[src/rtl/enc32to5_arbiter_pkg.sv]
// Shared constants, FSM state type and helpers for the 32-to-5 request encoder.
// Consumers import this package rather than redefining widths locally.
package enc32to5_arbiter_pkg;

    localparam int ENC_W = 5;
    localparam int ENC_N = 32;

    typedef enum logic {
        ST_IDLE  = 1'b0,
        ST_GRANT = 1'b1
    } state_t;

    // Population count of a request-sized vector; result spans 0..32.
    function automatic logic [ENC_W:0] popcount32(input logic [ENC_N-1:0] v);
        logic [ENC_W:0] sum;
        sum = '0;
        for (int i = 0; i < ENC_N; i++) begin
            sum = sum + {{ENC_W{1'b0}}, v[i]};
        end
        return sum;
    endfunction

endpackage

[src/rtl/enc32to5_arbiter_dec5to32.sv]
// 5-to-32 one-hot decoder with enable; all outputs low when en is low.
// The arbiter reuses it so its onehot output is derived from the encoded index.
module dec5to32
    import enc32to5_arbiter_pkg::*;
(
    input  logic [ENC_W-1:0] idx,
    input  logic             en,
    output logic [ENC_N-1:0] onehot
);

    for (genvar gi = 0; gi < ENC_N; gi++) begin : g_dec
        assign onehot[gi] = en && (idx == ENC_W'(gi));
    end

endmodule

[src/rtl/enc32to5_arbiter_pri_search32.sv]
// Combinational rotating priority search: lowest set bit of vec at or after base,
// wrapping 31 -> 0. With base tied to 0 this is a plain lowest-index-wins encoder.
module pri_search32
    import enc32to5_arbiter_pkg::*;
(
    input  logic [ENC_N-1:0] vec,
    input  logic [ENC_W-1:0] base,
    output logic             hit,
    output logic [ENC_W-1:0] pos
);

    logic [2*ENC_N-1:0] dbl;
    logic [ENC_N-1:0]   rot;
    logic [ENC_W-1:0]   off;

    // Doubling the vector turns the rotate-right into a plain part-select.
    assign dbl = {vec, vec};
    assign rot = dbl[base +: ENC_N];

    always_comb begin
        off = '0;
        for (int i = ENC_N - 1; i >= 0; i--) begin
            if (rot[i]) begin
                off = ENC_W'(i);
            end
        end
    end

    assign hit = |vec;
    assign pos = base + off;

endmodule

[src/rtl/enc32to5_arbiter.sv]
// Sequential 32-to-5 request encoder: sticky pending bits, masked eligibility,
// fixed or round-robin winner selection presented under a valid/ready handshake.
module enc32to5_arbiter
    import enc32to5_arbiter_pkg::*;
#(
    parameter int               ROUND_ROBIN = 0,
    parameter logic [ENC_N-1:0] RESET_MASK  = 32'hFFFF_FFFF
) (
    input  logic             clk,
    input  logic             reset,
    input  logic [ENC_N-1:0] req,
    input  logic             mask_we,
    input  logic [ENC_N-1:0] mask_in,
    input  logic             ready,
    output logic             valid,
    output logic [ENC_W-1:0] idx,
    output logic [ENC_N-1:0] onehot,
    output logic [ENC_W:0]   pend_cnt
);

    state_t           state_reg,    state_next;
    logic [ENC_N-1:0] pending_reg,  pending_next;
    logic [ENC_N-1:0] mask_reg,     mask_next;
    logic [ENC_W-1:0] rr_ptr_reg,   rr_ptr_next;
    logic [ENC_W-1:0] idx_reg,      idx_next;
    logic             valid_reg,    valid_next;
    logic [ENC_W:0]   pend_cnt_reg, pend_cnt_next;

    logic [ENC_N-1:0] eligible;
    logic [ENC_N-1:0] clr;
    logic [ENC_W-1:0] search_base;
    logic             search_hit;
    logic [ENC_W-1:0] search_pos;

    assign eligible    = pending_reg & mask_reg;
    assign search_base = (ROUND_ROBIN != 0) ? rr_ptr_reg : '0;

    pri_search32 u_search (
        .vec  (eligible),
        .base (search_base),
        .hit  (search_hit),
        .pos  (search_pos)
    );

    // Only the currently granted line is cleared, and only on an accepted handshake.
    for (genvar gi = 0; gi < ENC_N; gi++) begin : g_clr
        assign clr[gi] = valid_reg && ready && (idx_reg == ENC_W'(gi));
    end

    // A request arriving in the accept cycle wins over the clear, so it is never lost.
    assign pending_next  = req | (pending_reg & ~clr);
    assign mask_next     = mask_we ? mask_in : mask_reg;
    assign pend_cnt_next = popcount32(pending_next);

    always_comb begin
        state_next  = state_reg;
        valid_next  = valid_reg;
        idx_next    = idx_reg;
        rr_ptr_next = rr_ptr_reg;
        case (state_reg)
            ST_IDLE: begin
                if (search_hit) begin
                    idx_next   = search_pos;
                    valid_next = 1'b1;
                    state_next = ST_GRANT;
                end
            end
            ST_GRANT: begin
                // idx/valid are frozen until the consumer accepts.
                if (ready) begin
                    valid_next = 1'b0;
                    state_next = ST_IDLE;
                    if (ROUND_ROBIN != 0) begin
                        rr_ptr_next = idx_reg + ENC_W'(1);
                    end
                end
            end
            default: begin
                state_next = ST_IDLE;
                valid_next = 1'b0;
            end
        endcase
    end

    always_ff @(posedge clk) begin
        if (reset) begin
            state_reg    <= ST_IDLE;
            pending_reg  <= '0;
            mask_reg     <= RESET_MASK;
            rr_ptr_reg   <= '0;
            idx_reg      <= '0;
            valid_reg    <= 1'b0;
            pend_cnt_reg <= '0;
        end else begin
            state_reg    <= state_next;
            pending_reg  <= pending_next;
            mask_reg     <= mask_next;
            rr_ptr_reg   <= rr_ptr_next;
            idx_reg      <= idx_next;
            valid_reg    <= valid_next;
            pend_cnt_reg <= pend_cnt_next;
        end
    end

    dec5to32 u_dec (
        .idx    (idx_reg),
        .en     (valid_reg),
        .onehot (onehot)
    );

    assign valid    = valid_reg;
    assign idx      = idx_reg;
    assign pend_cnt = pend_cnt_reg;

endmodule

[config.mk]
export PLATFORM = ihp-sg13g2
export DESIGN_NAME = enc32to5_arbiter
export DESIGN_NICKNAME = d
export VERILOG_FILES = /design/src/rtl/enc32to5_arbiter_pkg.sv /design/src/rtl/enc32to5_arbiter_dec5to32.sv /design/src/rtl/enc32to5_arbiter_pri_search32.sv /design/src/rtl/enc32to5_arbiter.sv
export SDC_FILE = /design/constraint.sdc
export NUM_CORES = 1
export LEC_CHECK = 0
export BUFFER_PORTS_ARGS = -buffer_cell sg13g2_buf_4
export CELL_PAD_IN_SITES_DETAIL_PLACEMENT = 1
export CELL_PAD_IN_SITES_GLOBAL_PLACEMENT = 2
export CORE_MARGIN = 20
export CORE_UTILIZATION = 44
export CTS_BUF_LIST = sg13g2_buf_16
export CTS_CLUSTER_DIAMETER = 80
export DETAILED_ROUTE_END_ITERATION = 8
export PLACE_DENSITY = 0.95
export SLEW_MARGIN = 25
export SYNTH_ARGS = -nofsm -noshare
export SYNTH_HDL_FRONTEND = slang
export SYNTH_HIERARCHICAL = 1
export SYNTH_SLANG_ARGS = --single-unit
[constraint.sdc]
create_clock -name clk -period 5 [get_ports clk]
set_input_delay 0.25 -clock clk [delete_from_list [all_inputs] [get_ports clk]]
set_output_delay 0.25 -clock clk [all_outputs]
set_load 0.01 [all_outputs]
==> run metrics, run 1 <==
outcome=finished with violations; violated checks=fanout limit; Via-to-Cell Ratio=between 7 and 8; Chip Height=243 um; die outline area=0.0591 mm^2; Inserted Diodes=0; Yosys warning count=5; reg2reg start=valid$_SDFFE_PP0P_; Layout Utilization=around half; remaining global-route overflow=0; total routed wire length on the Metal2 layer=approximately 24000 um; routed length on Metal4=around 2500 um; Required @ worst endpoint=5.08 ns; count of maximum capacitance violations=0; largest stage delay on the critical path=around 0.28 ns; sum of net half-perimeters after detailed placement=39100 um; hold path startpoint=reset; Clock Skew=roughly 0.0077 ns; maximum number of pins on one net before global-route repair=between 80 and 90; global-route wire length before repair=about 72000 um; antenna-violating nets left=0; number of design-rule violations left by the first detailed-router iteration=775; biggest area contributors in the synthesized netlist=sg13g2_dfrbpq_1, sg13g2_mux4_1, sg13g2_mux2_1; data arrival time of the worst path=about 3.7 ns; post-synthesis sequential element count=77; Post-Route Setup TNS=0 ns; tap cell count=0; vias in the first global route=between 9000 and 10000; worst IR drop on VDD=2180 uV; slew at the pin with the worst max-slew slack=0.600 ns; Slew Limit Fails=0; number of port buffers=between 100 and 150; Reg-to-Reg End=pend_cnt[4]$_SDFF_PP0_; wire per inst=between 30 and 40 um; Worst setup SP type=register; Std-Cell Rows=53; insertion delay of the later-clocked pin in the worst-skew pair=between 0.2 and 0.25 ns; GP Congestion=about 0.53; leading cell types by count after synthesis=sg13g2_mux2_1, sg13g2_nor2_1, sg13g2_nand2_1; non-filler instance count after layout=1338; fraction of layout instances using a drive strength above 1=13.2%; share of the clock period used by the worst path after layout=72.2%; layout-stage area growth over the synthesis result=11.0%; floorplan core area=just over 0.04 mm^2; TritonCTS sink count=between 70 and 80; portion of the post-synthesis area used by sequential elements=20.8%; total length of routed wires=about 49000 um; kind of cell with the highest combined delay on the critical path=simple AND/OR/NAND/NOR gates; wire length on Metal3=22200 um; setup fix buffers added after clock tree synthesis=0; top cell type's share of synthesized area=between 20% and 30%; IO Pins=between 100 and 150; leakage=1.27 uW; Inst Count DP=between 1000 and 1500; fmax=between 200 and 300 MHz; Mapped Area=0.0181 mm^2; Worst path depth=18; clock-pin slew on the worst setup and hold paths=approximately 0.03 ns; cell count after synthesis=approximately 1200; clock tree from TritonCTS=done; final count of negative-setup-slack endpoints=0; capturing element of the worst setup path=pend_cnt[4]$_SDFF_PP0_; startpoint of the worst setup timing path=valid$_SDFFE_PP0P_; largest buffer count on any clock path=2; synth unique cells=between 40 and 50; Max stage delay cell, worst path=sg13g2_a221oi_1; global-route usage over all layers=a little over a tenth; chip width=between 200 and 250 um; reg-to-reg slack, setup=approximately 1.4 ns; commonest register cell after synthesis=sg13g2_dfrbpq_1; Worst Hold Slack=0.196 ns; Max transition margin=between 70% and 80%; path type of the worst setup path=reg2reg; cts bufs inserted=17; final critical-path required period=around 3.6 ns; crit path buf inv count=2; Hold Vio Cnt, Final=0; series of cell instances along the critical path=nor2b_1 > buf_1 > buf_1 > nand4_1 > a221oi_1 > or3_1 > nand2_1 > xnor2_1 > nand3_1 > and4_1 > o21ai_1 > nand3_1 > a221oi_1 > or4_1 > nand3_1 > a221oi_1 > a21oi_1 > nor4_2; cell at the root of the clock tree=sg13g2_buf_16; Pre-antenna DRT Iters=5; Via Count=9678; Hold Crit Class=in2reg; pins over their fanout limit=1; antenna violations before repair=0; depth of the worst register-to-register path=18; total number of H-tree levels=4; count leader, synth=sg13g2_mux2_1; Initial Util=roughly 45%; number of buffers inserted by hold repair at cts=0; setup repair after global routing missed its margin=no; # resized after CTS=0; crit-path max FO=8; syn avg cell area=roughly 15 um^2; library cell occupying the most area in the post-synthesis netlist=sg13g2_dfrbpq_1; kind of end point of the critical path=register; Final nets=1405; areal power density over the cells=approximately 140 mW/mm^2; DRC Markers=0
-- report_power, final --
part,internal [uW],switching [uW]
logic,498,644
registers,883,26.7
clock network,491,212
-- placed cells by master (no fill, tap or decap), types with 27 or more instances in the layout --
| cell | instances |
|---|---|
| sg13g2_mux2_1 | 127 |
| sg13g2_buf_4 | 111 |
| sg13g2_nor2_1 | 93 |
| sg13g2_nand2_1 | 85 |
| sg13g2_mux4_1 | 78 |
| sg13g2_dfrbpq_1 | 77 |
| sg13g2_tiehi | 77 |
| sg13g2_buf_1 | 61 |
| sg13g2_a21oi_1 | 60 |
| sg13g2_and2_1 | 59 |
| sg13g2_or2_1 | 51 |
| sg13g2_a22oi_1 | 42 |
| sg13g2_o21ai_1 | 40 |
| sg13g2_nor3_1 | 37 |
| sg13g2_xnor2_1 | 35 |
| sg13g2_nand4_1 | 34 |
| sg13g2_inv_1 | 32 |
| sg13g2_nor2b_1 | 28 |
| sg13g2_nand3_1 | 27 |
-- layout make-up --
class                           instances  area [um^2]
Fill cell                            2812        20400
Multi-Input combinational cell        955        12700
Inverter                               32          180
Timing Repair Buffer                  172         2050
Tie cell                               82          595
Sequential cell                        77         3770
Clock inverter                          3         16.3
Clock buffer                           17          771
-- metrics by stage --
stage | cell area [um^2] | setup WS, ns | total power (uW)
after global routing | 20100 | 1.08 | 2900
after global placement | 19300 | 1.67 | 1990
after floorplan | 18700 | 2.08 | 1790
after detailed placement | 19300 | 1.45 | 2020
final | 20100 | 1.39 | 2760
after CTS | 20100 | 1.46 | 2740
-- how the worst min path moves through the flow --
stage                             end  slack [ns]  depth (start not counted)
2_1_floorplan    state_reg$_SDFF_PP0_        0.30                          2
3_3_place_gp     state_reg$_SDFF_PP0_        0.33                          2
3_5_place_dp     state_reg$_SDFF_PP0_        0.32                          2
4_1_cts        pend_cnt[3]$_SDFF_PP0_        0.18                          2
5_1_grt        pend_cnt[3]$_SDFF_PP0_        0.17                          2
6_report       pend_cnt[3]$_SDFF_PP0_        0.20                          2
-- logic make-up after synthesis --
family / count (synthesis) / synth area share [%]
flip-flops: 77 / 20.8
multiplexers: 208 / 29.4
XOR/XNOR: 43 / 3.44
AO/OA/AOI/OAI: 181 / 10.5
other: 2 / 0.0800
AND/OR/NAND/NOR: 523 / 26.9
buffers and inverters: 146 / 8.87
-- per-layer routing --
layer	vias to the layer above	track usage, %	part of all wire, %
Metal2	4626	26.1	49
Metal5	-	0	0.35
Metal3	361	17.3	46
Metal4	17	0.437	5.2
Metal1	4674	-	-
(Power assumes the default switching activity.)
==> run 2: changes to the inputs <==
--- a/config.mk
+++ b/config.mk
@@ -9,11 +9,11 @@
 export CELL_PAD_IN_SITES_DETAIL_PLACEMENT = 1
 export CELL_PAD_IN_SITES_GLOBAL_PLACEMENT = 2
 export CORE_MARGIN = 20
-export CORE_UTILIZATION = 44
+export CORE_UTILIZATION = 41
 export CTS_BUF_LIST = sg13g2_buf_16
 export CTS_CLUSTER_DIAMETER = 80
 export DETAILED_ROUTE_END_ITERATION = 8
-export PLACE_DENSITY = 0.95
+export PLACE_DENSITY = 0.91
 export SLEW_MARGIN = 25
 export SYNTH_ARGS = -nofsm -noshare
 export SYNTH_HDL_FRONTEND = slang
==> constraint.sdc (replaced) <==
create_clock -name clk -period 3.6 [get_ports clk]
set_input_delay 0.18 -clock clk [delete_from_list [all_inputs] [get_ports clk]]
set_output_delay 0.18 -clock clk [all_outputs]
set_load 0.01 [all_outputs]
==> run 2 against run 1 <==
The flow still finishes with violations (fanout limit). Final cell count rose by 0.15%. Sequential share of layout area hardly changed. Worst setup slack got worse by 1.1 ns. Register-to-register slack worse by 1.1 ns. Wire length is essentially flat. First-iteration DRC count down 18%. Combinational power grew 39%. Clock power grew 39%. Sequential power grew 38%. Total power rose by 39%. Utilization fell by 2.5 points. Final area increased by 0.13%. Largest cell class unchanged.
==> run metrics, run 2 (synthesis results as in run 1) <==
antenna violations before repair=0 (unchanged); Hold Crit Class=in2reg (unchanged); areal power density over the cells=190 mW/mm^2 (was 137 mW/mm^2); Hold Vio Cnt, Final=0 (unchanged); clock-pin slew on the worst setup and hold paths=0.03 ns (about the same); final critical-path required period=3.26 ns (was 3.61 ns); TritonCTS sink count=77 (unchanged); worst IR drop on VDD=3220 uV (was 2180 uV); global-route wire length before repair=72500 um (was 72400 um); clock tree from TritonCTS=done (unchanged); layout-stage area growth over the synthesis result=11.1% (was 11.0%); GP Congestion=0.525 (was 0.532); cell at the root of the clock tree=sg13g2_buf_16 (unchanged); total length of routed wires=48700 um (about the same); pins over their fanout limit=1 (unchanged); kind of end point of the critical path=register (unchanged); vias in the first global route=9822 (was 9812); fmax=307 MHz (was 277 MHz); number of design-rule violations left by the first detailed-router iteration=635 (was 775); count of maximum capacitance violations=0 (unchanged); instance area at placement=0.0193 mm^2 (about the same); die outline area=0.0627 mm^2 (was 0.0591 mm^2); outcome=finished with violations (unchanged); non-filler instance count after layout=1340 (was 1338); total number of H-tree levels=4 (unchanged); Required @ worst endpoint=3.68 ns (was 5.08 ns); Initial Util=42.4% (was 44.7%); Post-Route Setup TNS=0 ns (unchanged); most frequent cells in the layout=sg13g2_mux2_1, sg13g2_buf_4, sg13g2_nor2_1 (unchanged); path type of the worst setup path=reg2reg (unchanged); tap cell count=0 (unchanged); Clock Skew=0.00626 ns (was 0.00766 ns); antenna-violating nets left=0 (unchanged); global-route usage over all layers=10.2% (was 10.7%); IO Pins=112 (unchanged); Layout Utilization=47.1% (was 49.6%); reg-to-reg slack, setup=0.34 ns (was 1.39 ns); Worst setup SP type=register (unchanged); remaining global-route overflow=0 (unchanged); Std-Cell Rows=54 (was 53); Slew Limit Fails=0 (unchanged); Chip Height=250 um (was 243 um); Via Count=9566 (was 9678); final count of negative-setup-slack endpoints=0 (unchanged); insertion delay of the later-clocked pin in the worst-skew pair=0.22 ns (about the same); fraction of layout instances using a drive strength above 1=13.5% (was 13.2%); number of port buffers=111 (unchanged); share of the clock period used by the worst path after layout=90.6% (was 72.2%); largest buffer count on any clock path=2 (unchanged); wire per inst=36.3 um (was 36.4 um); post-route standard cell area excluding fillers=0.0202 mm^2 (was 0.0201 mm^2); floorplan core area=0.0428 mm^2 (was 0.0406 mm^2); slew at the pin with the worst max-slew slack=0.486 ns (was 0.600 ns); Inserted Diodes=0 (unchanged); sum of net half-perimeters after detailed placement=38900 um (was 39100 um); violated checks=fanout limit (unchanged); chip width=250 um (was 243 um); DRC Markers=0 (unchanged); Final nets=1407 (was 1405); number of buffers inserted by hold repair at cts=0 (unchanged); Pre-antenna DRT Iters=5 (unchanged); number of fill cells=2961 (was 2812); Max transition margin=80.6% (was 76.1%); data arrival time of the worst path=3.34 ns (was 3.69 ns); maximum number of pins on one net before global-route repair=83 (unchanged); cts bufs inserted=17 (unchanged); leakage=1.42 uW (was 1.27 uW); Inst Count DP=1316 (was 1318); leading cell type in the layout, fill and taps excluded=sg13g2_mux2_1 (unchanged); Via-to-Cell Ratio=7.14 (was 7.23); crit-path max FO=8 (unchanged)
run 2: cell type report:
| type | instances | area, um^2 | area share, % |
|---|---|---|---|
| sequential | 77 | 3770 | 18.7 |
| multi-input combinational | 955 | 12700 | 63.2 |
| timing repair buffer | 174 | 2080 | 10.3 |
| tie | 82 | 595 | 2.95 |
| clock inverter | 3 | 16.3 | 0.0810 |
| inverter | 32 | 180 | 0.891 |
| clock buffer | 17 | 771 | 3.83 |
run 2: per-stage QoR:
stage / setup slack (ns) / total power, uW / hold WS, ns
after detailed placement: 0.236 / 2800 / 0.322
after global placement: 0.398 / 2770 / 0.323
final: 0.339 / 3830 / 0.171
after global routing: -0.00389 / 4040 / 0.140
after CTS: 0.245 / 3790 / 0.147
after floorplan: 0.681 / 2490 / 0.300
run 2: critical path, cell delays in order, from the launching register on:
cell and delay [ns]:
sg13g2_dfrbpq_1 0.25, sg13g2_and2_1 0.20, sg13g2_buf_1 0.16, sg13g2_nand4_1 0.19, sg13g2_a21oi_2 0.19, sg13g2_xnor2_1 0.14
sg13g2_xnor2_1 0.17, sg13g2_xnor2_1 0.20, sg13g2_buf_1 0.14, sg13g2_xnor2_1 0.13, sg13g2_nand2_1 0.11, sg13g2_a21o_1 0.17
sg13g2_a21o_1 0.12, sg13g2_a221oi_1 0.21, sg13g2_a21o_2 0.19, sg13g2_nand2_1 0.10, sg13g2_a221oi_1 0.23, sg13g2_a21oi_1 0.09
sg13g2_nor4_2 0.12
run 2: power breakdown:
part / switching, uW / internal [uW]
sequential: 37.4 / 1230
combinational: 887 / 701
clock: 295 / 683
run 2: metal layers:
layer | part of all wire (%) | vias to the layer above | routed length [um] | global-route usage, %
Metal4 | 4.4 | 7 | 2160 | 0.126
Metal2 | 49 | 4547 | 24000 | 24.7
Metal1 | - | 4680 | - | -
Metal5 | 0.15 | - | 72 | 0
Metal3 | 46 | 332 | 22500 | 16.6
run 2: final timing paths:
| kind | startpoint | endpoint | cells past startpoint |
|---|---|---|---|
| setup / recovery | idx[4]$_SDFFE_PP0P_ | pend_cnt[4]$_SDFF_PP0_ | 18 |
| hold / removal | reset | mask_reg[2]$_SDFFE_PP1P_ | 2 |
| setup reg to reg | idx[4]$_SDFFE_PP0P_ | pend_cnt[4]$_SDFF_PP0_ | 18 |
| hold reg to reg | state_reg$_SDFF_PP0_ | state_reg$_SDFF_PP0_ | 2 |
run 2: timing repair:
action / 4_1_cts / 5_1_grt
resized for setup: 0 / 2
setup buffers: 0 / 4
endpoints found under the setup margin: 0 / 3
hold endpoints to repair: 0 / 0
==> run 3: changes to the inputs <==
--- a/config.mk
+++ b/config.mk
@@ -8,7 +8,6 @@
 export BUFFER_PORTS_ARGS = -buffer_cell sg13g2_buf_4
 export CELL_PAD_IN_SITES_DETAIL_PLACEMENT = 1
 export CELL_PAD_IN_SITES_GLOBAL_PLACEMENT = 2
-export CORE_MARGIN = 20
 export CORE_UTILIZATION = 41
 export CTS_BUF_LIST = sg13g2_buf_16
 export CTS_CLUSTER_DIAMETER = 80
==> run 3 against run 2 <==
The flow still finishes with violations (fanout limit). First-iteration DRC count down 13%. Hold slack lost 0.044 ns. Critical path depth stayed put. Total power rose by 0.44%. Highest routed layer unchanged. Clock-buffer cell count is the same.
==> run metrics, run 3 (synthesis results as in run 1) <==
pre-CTS setup slack=0.230 ns (was 0.236 ns); cts bufs inserted=17 (unchanged); Via-to-Cell Ratio=7.06 (was 7.14); Via Count=9479 (was 9566); TritonCTS sink count=77 (unchanged); post-route standard cell area excluding fillers=0.0202 mm^2 (about the same); series of cell instances along the critical path=and2_1 > buf_8 > nand4_1 > a21oi_2 > xnor2_1 > xor2_1 > xnor2_1 > mux2_2 > and4_1 > o21ai_1 > nand3_1 > a221oi_1 > or4_1 > nand3_1 > a221oi_1 > buf_2 > a21oi_1 > nor4_2 (was and2_1 > buf_1 > nand4_1 > a21oi_2 > xnor2_1 > xnor2_1 > xnor2_1 > buf_1 > xnor2_1 > nand2_1 > a21o_1 > a21o_1 > a221oi_1 > a21o_2 > nand2_1 > a221oi_1 > a21oi_1 > nor4_2); global-route wire length before repair=72200 um (was 72500 um); wire per inst=36.0 um (was 36.3 um); largest buffer count on any clock path=2 (unchanged); Required @ worst endpoint=3.68 ns (about the same); remaining global-route overflow=0 (unchanged); count of maximum capacitance violations=0 (unchanged); Inst Count DP=1317 (was 1316); Slew Limit Fails=0 (unchanged); leading cell type in the layout, fill and taps excluded=sg13g2_mux2_1 (unchanged); total length of routed wires=48400 um (was 48700 um); outcome=finished with violations (unchanged); clock tree from TritonCTS=done (unchanged); most frequent cells in the layout=sg13g2_mux2_1, sg13g2_buf_4, sg13g2_nor2_1 (unchanged); Chip Height=245 um (was 250 um); Max transition margin=78.4% (was 80.6%); largest stage delay on the critical path=0.27 ns (was 0.25 ns); total number of H-tree levels=4 (unchanged); slew at the pin with the worst max-slew slack=0.542 ns (was 0.486 ns); maximum number of pins on one net before global-route repair=83 (unchanged); path type of the worst setup path=reg2reg (unchanged); IO Pins=112 (unchanged); areal power density over the cells=191 mW/mm^2 (was 190 mW/mm^2); crit path buf inv count=2 (unchanged); DRC Markers=0 (unchanged); fraction of layout instances using a drive strength above 1=13.5% (about the same); Layout Utilization=46.3% (was 47.1%); non-filler instance count after layout=1343 (was 1340); Worst setup SP type=register (unchanged); fmax=301 MHz (was 307 MHz); vias in the first global route=9785 (was 9822); layout-stage area growth over the synthesis result=11.3% (was 11.1%); Clock Skew=0.00508 ns (was 0.00626 ns); Inserted Diodes=0 (unchanged); number of fill cells=3034 (was 2961); die outline area=0.0602 mm^2 (was 0.0627 mm^2); GP Congestion=0.552 (was 0.525); Pre-antenna DRT Iters=5 (unchanged); sum of net half-perimeters after detailed placement=38400 um (was 38900 um); Final nets=1410 (was 1407); violated checks=fanout limit (unchanged); crit-path max FO=8 (unchanged); instance area at placement=0.0194 mm^2 (was 0.0193 mm^2); tap cell count=0 (unchanged); chip width=245 um (was 250 um); Max stage delay cell, worst path=sg13g2_xnor2_1 (was sg13g2_dfrbpq_1); Hold Crit Class=in2reg (unchanged); floorplan core area=0.0436 mm^2 (was 0.0428 mm^2); Std-Cell Rows=55 (was 54); clock-pin slew on the worst setup and hold paths=0.03 ns (about the same); final worst slack=0.274 ns (was 0.339 ns); antenna-violating nets left=0 (unchanged); number of port buffers=111 (unchanged); leakage=1.46 uW (was 1.42 uW); worst IR drop on VDD=5650 uV (was 3220 uV); Initial Util=41.6% (was 42.4%); kind of end point of the critical path=register (unchanged); data arrival time of the worst path=3.41 ns (was 3.34 ns); global-route usage over all layers=10.4% (was 10.2%); Hold Vio Cnt, Final=0 (unchanged); insertion delay of the later-clocked pin in the worst-skew pair=0.22 ns (about the same); final critical-path required period=3.33 ns (was 3.26 ns); pins over their fanout limit=1 (unchanged); cell at the root of the clock tree=sg13g2_buf_16 (unchanged); number of design-rule violations left by the first detailed-router iteration=554 (was 635); antenna violations before repair=0 (unchanged); Post-Route Setup TNS=0 ns (unchanged); final count of negative-setup-slack endpoints=0 (unchanged); share of the clock period used by the worst path after layout=92.4% (was 90.6%); kind of cell with the highest combined delay on the critical path=simple AND/OR/NAND/NOR gates (was compound AO/OA/AOI/OAI gates)
## run 3: cell count changes in the layout (fill, tap and decap cells not counted), sizes merged
cell  change
buf       +3
## run 3: timing repair
| item | 4_1_cts | 5_1_grt |
|---|---|---|
| gates resized for setup | 0 | 1 |
| hold buffers | 0 | 0 |
| setup endpoints to repair | 0 | 2 |
| setup buffers | 0 | 6 |
## run 3: path summary, 6_finish.rpt
| kind | depth (start not counted) | to | slack [ns] | startpoint |
|---|---|---|---|---|
| max | 18 | pend_cnt[4]$_SDFF_PP0_ | 0.27 | idx[4]$_SDFFE_PP0P_ |
| min | 2 | pending_reg[6]$_SDFF_PP0_ | 0.13 | reset |
| max reg2reg | 18 | pend_cnt[4]$_SDFF_PP0_ | 0.27 | idx[4]$_SDFFE_PP0P_ |
| min reg2reg | 2 | state_reg$_SDFF_PP0_ | 0.34 | state_reg$_SDFF_PP0_ |
## run 3: worst reg2reg max path: stages (launching register included)
cell	delay, ns
sg13g2_dfrbpq_1	0.25
sg13g2_and2_1	0.25
sg13g2_buf_8	0.14
sg13g2_nand4_1	0.15
sg13g2_a21oi_2	0.15
sg13g2_xnor2_1	0.16
sg13g2_xor2_1	0.23
sg13g2_xnor2_1	0.27
sg13g2_mux2_2	0.24
sg13g2_and4_1	0.12
sg13g2_o21ai_1	0.18
sg13g2_nand3_1	0.17
sg13g2_a221oi_1	0.23
sg13g2_or4_1	0.14
sg13g2_nand3_1	0.07
sg13g2_a221oi_1	0.17
sg13g2_buf_2	0.13
sg13g2_a21oi_1	0.05
sg13g2_nor4_2	0.11
## run 3: per-layer routing
layer	vias up	track usage (%)	wire length, um
Metal1	4691	-	-
Metal2	4482	24.7	23500
Metal3	301	17.3	22700
Metal4	5	0.439	2130
Metal5	-	0	60
## run 3: layout make-up
type / count / area, um^2 / share of cell area (%)
clock inverters: 3 / 16.3 / 0.0809
tie cells: 82 / 595 / 2.95
inverters: 32 / 180 / 0.889
flip-flops and latches: 77 / 3770 / 18.7
clock buffers: 17 / 771 / 3.82
multi-input cells: 955 / 12700 / 63.1
repair buffers: 177 / 2110 / 10.5
## run 3: stage by stage
stage                     hold slack [ns]  total power, uW
after CTS                           0.113             3780
after global routing                0.119             4050
after floorplan                     0.300             2490
after detailed placement            0.335             2800
after global placement              0.326             2770
final                               0.127             3850
## run 3: report_power, final
group          internal (uW)  switching [uW]
clock network            682             290
logic                    712             898
registers               1230            37.2
total                   2620            1220
